==> src/rtl/key_window_sequencer.sv <==
// ---------------------------------------------------------------------------
// key_window_sequencer
//
// Purpose:
//    Key source for a time-keyed locked FSM. Six key slots are written by
//    software while idle. Once armed, the block waits for the start of the
//    next 0..29 period and then presents the key of the current 5-cycle
//    window on key_out. The period counter mirrors the consumer's counter
//    and uses the same reset net, so both stay cycle-aligned. All state
//    updates happen on the falling edge of clk, as in the consumer.
//
// Ports:
//    clk        in   1      clock, registers update on the falling edge
//    rst        in   1      asynchronous active-high reset
//    load_en    in   1      write request for one key slot
//    load_idx   in   3      slot index 0..NUM_WIN-1
//    load_key   in   KEY_W  key data, bit i drives consumer keyinput i
//    cfg_lock   in   1      sticky write protect, cleared only by rst
//    arm        in   1      request start of key delivery
//    halt       in   1      stop delivery and return to IDLE
//    key_out    out  KEY_W  key presented to the consumer
//    cnt        out  6      period counter 0..PERIOD-1
//    win_idx    out  3      current window, cnt / WIN_LEN
//    running    out  1      high while keys are being delivered
//    keys_ready out  1      every slot written since reset
//    load_err   out  1      one-cycle pulse after a rejected write
// ---------------------------------------------------------------------------
module key_window_sequencer #(
    parameter int KEY_W   = 18,
    parameter int NUM_WIN = 6,
    parameter int WIN_LEN = 5
) (
    input  logic             clk,
    input  logic             rst,
    input  logic             load_en,
    input  logic [2:0]       load_idx,
    input  logic [KEY_W-1:0] load_key,
    input  logic             cfg_lock,
    input  logic             arm,
    input  logic             halt,
    output logic [KEY_W-1:0] key_out,
    output logic [5:0]       cnt,
    output logic [2:0]       win_idx,
    output logic             running,
    output logic             keys_ready,
    output logic             load_err
);

    localparam int                 PERIOD    = NUM_WIN * WIN_LEN;
    localparam logic [5:0]         CNT_LAST  = 6'(PERIOD - 1);
    localparam logic [NUM_WIN-1:0] ALL_VALID = '1;

    typedef enum logic [1:0] {
        ST_IDLE  = 2'd0,
        ST_ARMED = 2'd1,
        ST_RUN   = 2'd2
    } state_t;

    state_t             r_state;
    state_t             w_stateNext;
    logic [5:0]         r_cnt;
    logic [5:0]         w_cntNext;
    logic [2:0]         w_winIdx;
    logic [2:0]         w_winNext;
    logic [KEY_W-1:0]   r_slot [NUM_WIN];
    logic [NUM_WIN-1:0] r_validMask;
    logic               r_lock;
    logic               r_loadErr;
    logic [KEY_W-1:0]   r_keyOut;
    logic [KEY_W-1:0]   w_keyNext;
    logic               w_keysReady;
    logic               w_writeAccept;

    // Maps a counter value onto its window number. Written as a threshold
    // scan rather than a divide so it stays a small compare chain.
    function automatic logic [2:0] winOf(input logic [5:0] c);
        logic [2:0] w;
        w = '0;
        for (int i = 1; i < NUM_WIN; i++) begin
            if (int'(c) >= i * WIN_LEN) begin
                w = 3'(i);
            end
        end
        return w;
    endfunction

    // Counter successor and the window of both the current and the next
    // count. The next window is what key_out has to show after this edge.
    always_comb begin
        w_cntNext = (r_cnt == CNT_LAST) ? 6'd0 : r_cnt + 6'd1;
        w_winIdx  = winOf(r_cnt);
        w_winNext = winOf(w_cntNext);
    end

    // A write is taken only in IDLE with the lock still open before this
    // edge, so a write paired with cfg_lock in the same cycle still lands.
    always_comb begin
        w_keysReady   = (r_validMask == ALL_VALID);
        w_writeAccept = load_en && (r_state == ST_IDLE) && !r_lock &&
                        (int'(load_idx) < NUM_WIN);
    end

    // The period counter never pauses in any state; it must track the
    // consumer's free-running counter that shares this reset.
    always_ff @(negedge clk or posedge rst) begin
        if (rst) begin
            r_cnt <= '0;
        end else begin
            r_cnt <= w_cntNext;
        end
    end

    // Next-state logic. halt wins over arm and over the period wrap. The
    // arm decision uses keys_ready from before any write in this cycle.
    always_comb begin
        w_stateNext = r_state;
        case (r_state)
            ST_IDLE: begin
                if (!halt && arm && w_keysReady) begin
                    w_stateNext = ST_ARMED;
                end
            end
            ST_ARMED: begin
                if (halt) begin
                    w_stateNext = ST_IDLE;
                end else if (r_cnt == CNT_LAST) begin
                    w_stateNext = ST_RUN;
                end
            end
            ST_RUN: begin
                if (halt) begin
                    w_stateNext = ST_IDLE;
                end
            end
            default: begin
                w_stateNext = ST_IDLE;
            end
        endcase
    end

    // The key for the coming window is selected one edge ahead so that it
    // is stable for a whole cycle before the consumer samples it. Outside
    // RUN the key is forced to zero, steering the consumer into its trap.
    always_comb begin
        w_keyNext = '0;
        if (w_stateNext == ST_RUN) begin
            for (int i = 0; i < NUM_WIN; i++) begin
                if (w_winNext == 3'(i)) begin
                    w_keyNext = r_slot[i];
                end
            end
        end
    end

    // State register and registered key output.
    always_ff @(negedge clk or posedge rst) begin
        if (rst) begin
            r_state  <= ST_IDLE;
            r_keyOut <= '0;
        end else begin
            r_state  <= w_stateNext;
            r_keyOut <= w_keyNext;
        end
    end

    // Key storage, valid mask, sticky lock and the rejected-write pulse.
    // Reset wipes every key, so software has to reload after any reset.
    always_ff @(negedge clk or posedge rst) begin
        if (rst) begin
            for (int i = 0; i < NUM_WIN; i++) begin
                r_slot[i] <= '0;
            end
            r_validMask <= '0;
            r_lock      <= 1'b0;
            r_loadErr   <= 1'b0;
        end else begin
            for (int i = 0; i < NUM_WIN; i++) begin
                if (w_writeAccept && (load_idx == 3'(i))) begin
                    r_slot[i]      <= load_key;
                    r_validMask[i] <= 1'b1;
                end
            end
            if (cfg_lock) begin
                r_lock <= 1'b1;
            end
            r_loadErr <= load_en && !w_writeAccept;
        end
    end

    assign key_out    = r_keyOut;
    assign cnt        = r_cnt;
    assign win_idx    = w_winIdx;
    assign running    = (r_state == ST_RUN);
    assign keys_ready = w_keysReady;
    assign load_err   = r_loadErr;

endmodule

==> config.mk <==
export PLATFORM = asap7
export DESIGN_NAME = key_window_sequencer
export DESIGN_NICKNAME = d
export VERILOG_FILES = /design/src/rtl/key_window_sequencer.sv
export SDC_FILE = /design/constraint.sdc
export NUM_CORES = 1
export LEC_CHECK = 0
export BUFFER_PORTS_ARGS = -buffer_cell BUFx2_ASAP7_75t_R
export CAP_MARGIN = 40
export CORE_AREA = 2.5 2.5 15.1 15.3
export CORNER = BC
export DETAILED_ROUTE_END_ITERATION = 6
export DIE_AREA = 0 0 17.6 17.8
export MAX_ROUTING_LAYER = M5
export PLACE_DENSITY = 0.86
export SLEW_MARGIN = 30
export SYNTH_ARGS = -nofsm -noshare
export SYNTH_HDL_FRONTEND = slang
export SYNTH_SLANG_ARGS = --single-unit
==> constraint.sdc <==
# times in ps, capacitances in fF
create_clock -name clk -period 660 [get_ports clk]
set_clock_uncertainty 5 [all_clocks]
set_input_delay 66 -clock clk [delete_from_list [all_inputs] [get_ports clk]]
set_output_delay 66 -clock clk [all_outputs]
set_load 3 [all_outputs]
==> reports/qor.json, run 1 <==
{
  "numPortBuffers": 56,
  "io_pins": 57,
  "layout_cell_share_with_drive_strength_beyond_1_pct": 28.92,
  "holdBufCountCts": 0,
  "wirelength_m2_um": 673,
  "total_power_w": 0.0007766,
  "die_width_um": 17.60,
  "gr-total-overflow": 0,
  "synth_area_um2": 100.6,
  "syn_inst": 636,
  "finish.cell_count_without_fillers": 1067,
  "cts_root_buffer": "BUFx4_ASAP7_75t_R",
  "synth_area_per_cell_um2": 0.1582,
  "final-setup-viol-count": 0,
  "core-area_um2": 155.6,
  "initial_core_util_pct": 64.66,
  "relSlewSlack_pct": 57.78,
  "timing.setup.tns_ps": 0,
  "cts_tree": "built",
  "cts-htree-levels": 4,
  "tritoncts.num_buffers": 17,
  "drc": 0,
  "hpwl_mm": 1.271,
  "first_pass_grt_wire_length_mm": 3.477,
  "dr_total_vias": 7426,
  "routedWlPerCell_um": 2.034,
  "post_drt_via_cell_ratio": 6.960,
  "rsz0062_at_grt": "false",
  "leakagePower_nw": 72.84,
  "dpl-instance-area_um2": 110.2,
  "maxSlewViolCount": 0,
  "layout.cells.most_common": "INVx1_ASAP7_75t_R",
  "numClockSinks": 142,
  "place_inst": 894,
  "postCtsResizedCells": 0,
  "mostFrequentLayoutCells": "INVx1_ASAP7_75t_R (208), DFFASRHQNx1_ASAP7_75t_R (142), TIEHIx1_ASAP7_75t_R (142), OA21x2_ASAP7_75t_R (129), NAND2x1_ASAP7_75t_R (119)",
  "async_reset_ff_share_pct": 100.0,
  "path_max_fanout": 13,
  "cts.clk_slew.worst_paths_ps": 8,
  "irDropWorstVdd_uv": 3115,
  "postLayoutCellArea_um2": 122.4,
  "max-cap-violations": 0,
  "criticalPathCategory": "flip-flop to output pin",
  "status": "finished clean",
  "detail-route-antenna-nets": 0,
  "diodes": 0,
  "final_net_count": 991,
  "worst_setup_path_end_kind": "output pin",
  "ctsLongestPathBuffers": 2,
  "timing_worst_slew_pin_value_ps": 135.1,
  "timing.hold.worst.class": "flip-flop to flip-flop",
  "crit_arrival_ps": 577,
  "die_area_um2": 313.3,
  "globalplace.congestion": 0.6009,
  "cts.repair_timing.setup_buffer_count": 0,
  "pin_count_of_the_biggest_net_entering_global_routing": 45,
  "area_delta_synth_final_pct": 21.60,
  "hold_viol": 0,
  "routed-wl-m3_mm": 1.106,
  "final.fill_count": 682,
  "seq_area_frac_synth_pct": 53.50,
  "detailed_route_wl_mm": 2.170,
  "critical_path.startpoint_type": "flip-flop",
  "vias_in_the_first_global_route": 7270,
  "cp.required_ps": 589,
  "yosysWarnings": 1,
  "chipHeight_um": 17.80,
  "synth_cell_type_count": 32,
  "power_density_nw_per_um2": 6347,
  "total_of_flip_flops_plus_latches_after_synthesis": 142,
  "postSynth.topFlopCell": "DFFASRHQNx1_ASAP7_75t_R",
  "firstDrtPassIters": 4,
  "dr_wl_m4_um": 310,
  "clock_latency_reported_for_the_late_side_of_the_worst_skew_pair_ps": 72,
  "track_usage_pct": 11.07,
  "initialDrtViolationCount": 187,
  "fp-row-count": 46
}
## path summary, 6_finish.rpt
path	depth (start not counted)	endpoint	from	slack, ps
min in group asynchronous	2	r_slot[15]$_DFFE_NP0P_	rst	334
worst min-delay path	1	r_lock$_DFFE_NP0P_	r_lock$_DFFE_NP0P_	32
worst min register to register	1	r_lock$_DFFE_NP0P_	r_lock$_DFFE_NP0P_	32
worst max register to register	4	key_out[14]$_DFF_NP0_	cnt[5]$_DFF_NP0_	364
worst max-delay path	5	win_idx[0]	cnt[4]$_DFF_NP0_	12
max in group asynchronous	3	key_out[5]$_DFF_NP0_	rst	227
## critical path, cell delays in order, from the launching register on
cell and delay [ps]:
DFFASRHQNx1_ASAP7_75t_R 72, INVx1_ASAP7_75t_R 29, AND2x2_ASAP7_75t_R 23, AO32x1_ASAP7_75t_R 23, OAI21x1_ASAP7_75t_R 9, BUFx2_ASAP7_75t_R 19
## cell families after synthesis
kind of cell,after synthesis,synth area share (%)
other,1,0.04347
flip-flops,142,53.50
AND/OR/NAND/NOR,179,16.07
AO/OA/AOI/OAI,201,22.65
buffers and inverters,111,7.405
XOR/XNOR,2,0.3333
## cell usage after synthesis, types with 3 or more instances
cell type,number,area share [%]
OR3x1_ASAP7_75t_R,5,0.43
NAND2x1_ASAP7_75t_R,119,10
INVx2_ASAP7_75t_R,3,0.17
NOR2x1_ASAP7_75t_R,21,1.8
AO222x2_ASAP7_75t_R,18,3.1
BUFx6f_ASAP7_75t_R,11,1.6
INVx1_ASAP7_75t_R,67,2.9
OR2x2_ASAP7_75t_R,3,0.26
OA21x2_ASAP7_75t_R,129,13
DFFASRHQNx1_ASAP7_75t_R,142,53
OA22x2_ASAP7_75t_R,18,2.6
OAI21x1_ASAP7_75t_R,21,2.4
BUFx2_ASAP7_75t_R,9,0.65
OR4x1_ASAP7_75t_R,8,0.81
AND3x1_ASAP7_75t_R,6,0.52
BUFx3_ASAP7_75t_R,17,1.5
AO21x1_ASAP7_75t_R,12,1.0
AND4x1_ASAP7_75t_R,3,0.30
AND2x2_ASAP7_75t_R,7,0.61
## per-layer routing
metal  vias to the layer above  track usage, %  share of wire (%)
M2                        3961           17.37                 31
M1                        2637               -                  -
M3                         703           17.22                 51
M7                           -               -                  0
M4                         125           3.777                 14
M6                           0               -                  0
M5                           0           3.223                3.6
## sequential cells by signal, summed over array words and instances (netlist names)
signal / count
cnt: 6
r_validMask: 6
key_out: 18
load_err: 1
r_state: 2
r_lock: 1
r_slot: 108
## layout make-up
| class | instances | area (um^2) | area share [%] |
|---|---|---|---|
| timing repair buffer | 67 | 5.161 | 4.218 |
| tap | 92 | 2.683 | 2.193 |
| clock buffer | 21 | 4.505 | 3.682 |
| clock inverter | 151 | 7.480 | 6.113 |
| sequential | 142 | 53.83 | 43.99 |
| tie | 142 | 6.211 | 5.076 |
| multi-input combinational | 382 | 39.29 | 32.11 |
| inverter | 70 | 3.193 | 2.610 |
## through the flow
stage	hold slack, ps	setup WS [ps]	util (%)
6_report	31.59	12.03	78.64
3_3_place_gp	30.67	82.24	70.85
5_1_grt	33.80	2.237	78.64
2_1_floorplan	26.13	108.1	-
4_1_cts	32.12	5.639	78.52
3_5_place_dp	30.69	78.80	70.85
## report_power, final
part,switching [W],internal (W),leakage [nW]
clock,0.000238,0.000250,7.31
sequential,0.000000386,0.000264,17.8
combinational,0.0000198,0.00000437,47.7
Power figures use the tool's default switching activity.
==> run 2: changes to the inputs <==
==> constraint.sdc (replaced) <==
# times in ps, capacitances in fF
create_clock -name clk -period 660 [get_ports clk]
set_clock_uncertainty 5 [all_clocks]
set_input_delay 66 -clock clk [delete_from_list [all_inputs] [get_ports clk]]
set_output_delay 66 -clock clk [all_outputs]
set_load 5 [all_outputs]
==> run 2 against run 1 <==
  * Sequential power about the same
  * Final cell count increased by 0.66%
  * Via count decreased by 1.3%
  * Routed wire length increased by 0.23%
  * Count of clock-buffer cells in the layout decreased by 1
  * Worst hold slack improved by 0.27 ps
  * Combinational power about the same
  * Critical path type unchanged
  * Power increased by 1.7%
  * Core utilization increased by 0.62 points
  * Highest routed layer unchanged
  * Non-clock buffer count increased by 5
  * Register-to-register slack improved by 6 ps
==> reports/qor.json, run 2 (synthesis results as in run 1) <==
{
  "ctsLongestPathBuffers": {"value": 2, "change": "unchanged"},
  "timing.hold.worst.class": {"value": "flip-flop to flip-flop", "change": "unchanged"},
  "timing.critical_path.cells": {"value": "AND2x2, AO21x1, AO21x1, AND2x2, OAI21x1, BUFx2", "change": "was INVx1, AND2x2, AO32x1, OAI21x1, BUFx2"},
  "holdBufCountCts": {"value": 0, "change": "unchanged"},
  "relSlewSlack": {"value": 60.16, "unit": "%", "change": "was 57.78%"},
  "path_max_fanout": {"value": 11, "change": "was 13"},
  "chipHeight": {"value": 17.80, "unit": "um", "change": "unchanged"},
  "detail-route-antenna-nets": {"value": 0, "change": "unchanged"},
  "grt_util_m3": {"value": 16.52, "unit": "%", "change": "was 17.22%"},
  "initialDrtViolationCount": {"value": 161, "change": "was 187"},
  "largest_delay_contributor_family_on_the_critical_path": {"value": "flip-flops", "change": "unchanged"},
  "largest_register": {"value": "r_slot", "change": "unchanged"},
  "worst_setup_path_end_kind": {"value": "output pin", "change": "unchanged"},
  "cts.clk_slew.worst_paths": {"value": 8, "unit": "ps", "change": "about the same"},
  "die_area": {"value": 313.3, "unit": "um^2", "change": "unchanged"},
  "drc": {"value": 0, "change": "unchanged"},
  "startpoint": {"value": "cnt[3]$_DFF_NP0_", "change": "was cnt[4]$_DFF_NP0_"},
  "power_density": {"value": 6402, "unit": "nW/um^2", "change": "was 6347 nW/um^2"},
  "track_usage": {"value": 10.88, "unit": "%", "change": "was 11.07%"},
  "layout.cells.most_common": {"value": "INVx1_ASAP7_75t_R", "change": "unchanged"},
  "critical_path.startpoint_type": {"value": "flip-flop", "change": "unchanged"},
  "diodes": {"value": 0, "change": "unchanged"},
  "status": {"value": "finished clean", "change": "unchanged"},
  "gr-total-overflow": {"value": 0, "change": "unchanged"},
  "mostFrequentLayoutCells": {"value": "INVx1_ASAP7_75t_R (208), DFFASRHQNx1_ASAP7_75t_R (142), TIEHIx1_ASAP7_75t_R (142), OA21x2_ASAP7_75t_R (129), NAND2x1_ASAP7_75t_R (119)", "change": "unchanged"},
  "most_used_routing_layer_in_global_routing": {"value": "M2", "change": "unchanged"},
  "switching_fraction": {"value": 33.83, "unit": "%", "change": "was 33.21%"},
  "power_report.internal_total": {"value": 0.0005223, "unit": "W", "change": "was 0.0005186 W"},
  "total_power": {"value": 0.0007895, "unit": "W", "change": "was 0.0007766 W"},
  "detailed_route_wl": {"value": 2.175, "unit": "mm", "change": "was 2.170 mm"},
  "layout_cell_share_with_drive_strength_beyond_1": {"value": 29.43, "unit": "%", "change": "was 28.92%"},
  "grt_util_m2": {"value": 16.91, "unit": "%", "change": "was 17.37%"},
  "post_drt_via_cell_ratio": {"value": 6.823, "change": "was 6.960"},
  "hold_viol": {"value": 0, "change": "unchanged"},
  "first_pass_grt_wire_length": {"value": 3.409, "unit": "mm", "change": "was 3.477 mm"},
  "postCtsResizedCells": {"value": 0, "change": "unchanged"},
  "rsz0062_at_grt": {"value": "false", "change": "unchanged"},
  "timing.setup.tns": {"value": 0, "unit": "ps", "change": "unchanged"},
  "vias_in_the_first_global_route": {"value": 7142, "change": "was 7270"},
  "numClockSinks": {"value": 142, "change": "unchanged"},
  "cts_tree": {"value": "built", "change": "unchanged"},
  "routed-wl-m3": {"value": 1.120, "unit": "mm", "change": "was 1.106 mm"},
  "cts_root_buffer": {"value": "BUFx4_ASAP7_75t_R", "change": "unchanged"},
  "critical_path.reg2reg.startpoint": {"value": "cnt[5]$_DFF_NP0_", "change": "unchanged"},
  "leakagePower": {"value": 73.78, "unit": "nW", "change": "was 72.84 nW"},
  "hpwl": {"value": 1.287, "unit": "mm", "change": "was 1.271 mm"},
  "finish.cell_count_without_fillers": {"value": 1074, "change": "was 1067"},
  "largest_register_ffs": {"value": 108, "change": "unchanged"},
  "tritoncts.num_buffers": {"value": 17, "change": "unchanged"},
  "power.combinational.fraction": {"value": 3.1, "unit": "%", "change": "about the same"},
  "hold_path_startpoint": {"value": "r_lock$_DFFE_NP0P_", "change": "unchanged"},
  "place_inst": {"value": 894, "change": "unchanged"},
  "clock_latency_reported_for_the_late_side_of_the_worst_skew_pair": {"value": 74, "unit": "ps", "change": "was 72 ps"},
  "max-cap-violations": {"value": 0, "change": "unchanged"},
  "timing_worst_slew_pin_value": {"value": 127.5, "unit": "ps", "change": "was 135.1 ps"},
  "criticalPathCategory": {"value": "flip-flop to output pin", "change": "unchanged"},
  "final-setup-viol-count": {"value": 0, "change": "unchanged"},
  "critPathMaxStageDelay": {"value": 69, "unit": "ps", "change": "was 72 ps"},
  "maxSlewViolCount": {"value": 0, "change": "unchanged"},
  "crit_arrival": {"value": 579, "unit": "ps", "change": "was 577 ps"},
  "cts-htree-levels": {"value": 4, "change": "unchanged"},
  "power_switching": {"value": 0.0002670, "unit": "W", "change": "was 0.0002579 W"},
  "grtUsagem4": {"value": 4.485, "unit": "%", "change": "was 3.777%"},
  "pin_count_of_the_biggest_net_entering_global_routing": {"value": 60, "change": "was 45"},
  "clock_power_share": {"value": 63.4, "unit": "%", "change": "was 62.8%"},
  "irDropWorstVdd": {"value": 2574, "unit": "uV", "change": "was 3115 uV"},
  "numPortBuffers": {"value": 56, "change": "unchanged"},
  "io_pins": {"value": 57, "change": "unchanged"},
  "die_width": {"value": 17.60, "unit": "um", "change": "unchanged"},
  "firstDrtPassIters": {"value": 4, "change": "unchanged"},
  "core-area": {"value": 155.6, "unit": "um^2", "change": "unchanged"},
  "seqPwrFrac": {"value": 33.5, "unit": "%", "change": "was 34.1%"},
  "globalplace.congestion": {"value": 0.6061, "change": "was 0.6009"},
  "fp-row-count": {"value": 46, "change": "unchanged"},
  "dr_total_vias": {"value": 7328, "change": "was 7426"},
  "final_net_count": {"value": 996, "change": "was 991"},
  "initial_core_util": {"value": 64.66, "unit": "%", "change": "unchanged"},
  "wirelength_m2": {"value": 672, "unit": "um", "change": "was 673 um"},
  "cp_num_buf_inv": {"value": 1, "change": "was 2"},
  "dr_wl_m4": {"value": 318, "unit": "um", "change": "was 310 um"},
  "crit_path_top_delay_cell": {"value": "DFFASRHQNx1_ASAP7_75t_R", "change": "unchanged"},
  "routedWlPerCell": {"value": 2.025, "unit": "um", "change": "was 2.034 um"},
  "area_delta_synth_final": {"value": 22.56, "unit": "%", "change": "was 21.60%"},
  "cp.required": {"value": 589, "unit": "ps", "change": "about the same"}
}
run 2: cell types whose count changed in the layout (fill, tap and decap cells not counted), sizes merged:
| cell | change |
|---|---|
| CKINVDC | +1 |
| INV | +2 |
| BUF | +4 |
run 2: worst paths after layout:
check                      depth (start not counted)                      to  slack, ps
setup / recovery                                   6              win_idx[0]         10
max in group asynchronous                          3  r_slot[93]$_DFFE_NP0P_        244
hold / removal                                     1      r_lock$_DFFE_NP0P_         32
min in group asynchronous                          2      load_err$_DFF_NP0_        330
setup reg to reg                                   4    key_out[2]$_DFF_NP0_        370
hold reg to reg                                    1      r_lock$_DFFE_NP0P_         32
run 2: timing repair:
item | in CTS | in global routing
hold endpoints to repair | 0 | 0
setup endpoints to repair | 0 | 1
setup buffers | 0 | 7
run 2: metrics by stage:
stage	worst slack, ps	util, %	hold WS (ps)	cell area, um^2
4_1_cts	2.239	78.82	31.44	122.6
3_5_place_dp	76.48	70.85	30.66	110.2
6_report	9.683	79.25	31.87	123.3
2_1_floorplan	103.0	-	26.13	106.8
5_1_grt	3.750	79.25	33.57	123.3
3_3_place_gp	79.04	70.85	30.59	110.2
run 2: cell type report:
type / count / area, um^2
tap: 92 / 2.683
fill: 679 / 32.28
inverter: 70 / 3.193
clock inverter: 154 / 7.975
timing repair buffer: 72 / 5.657
clock buffer: 20 / 4.476
multi-input combinational: 382 / 39.29
sequential: 142 / 53.83
tie: 142 / 6.211
run 2: power groups by stage:
| stage | logic [W] | clock network [W] | registers [W] |
|---|---|---|---|
| floorplan | 0.0000142 | 0.0000646 | 0.000271 |
| global placement | 0.0000233 | 0.0000646 | 0.000269 |
| detailed placement | 0.0000235 | 0.0000646 | 0.000269 |
| CTS | 0.0000237 | 0.000499 | 0.000265 |
| global route | 0.0000258 | 0.000529 | 0.000264 |
| finish | 0.0000242 | 0.000501 | 0.000265 |
run 2: metal layers:
| layer | part of all wire [%] | up-vias |
|---|---|---|
| M7 | 0 | - |
| M6 | 0 | 0 |
| M5 | 2.9 | 0 |
| M4 | 15 | 117 |
| M3 | 51 | 633 |
| M2 | 31 | 3929 |
| M1 | - | 2649 |
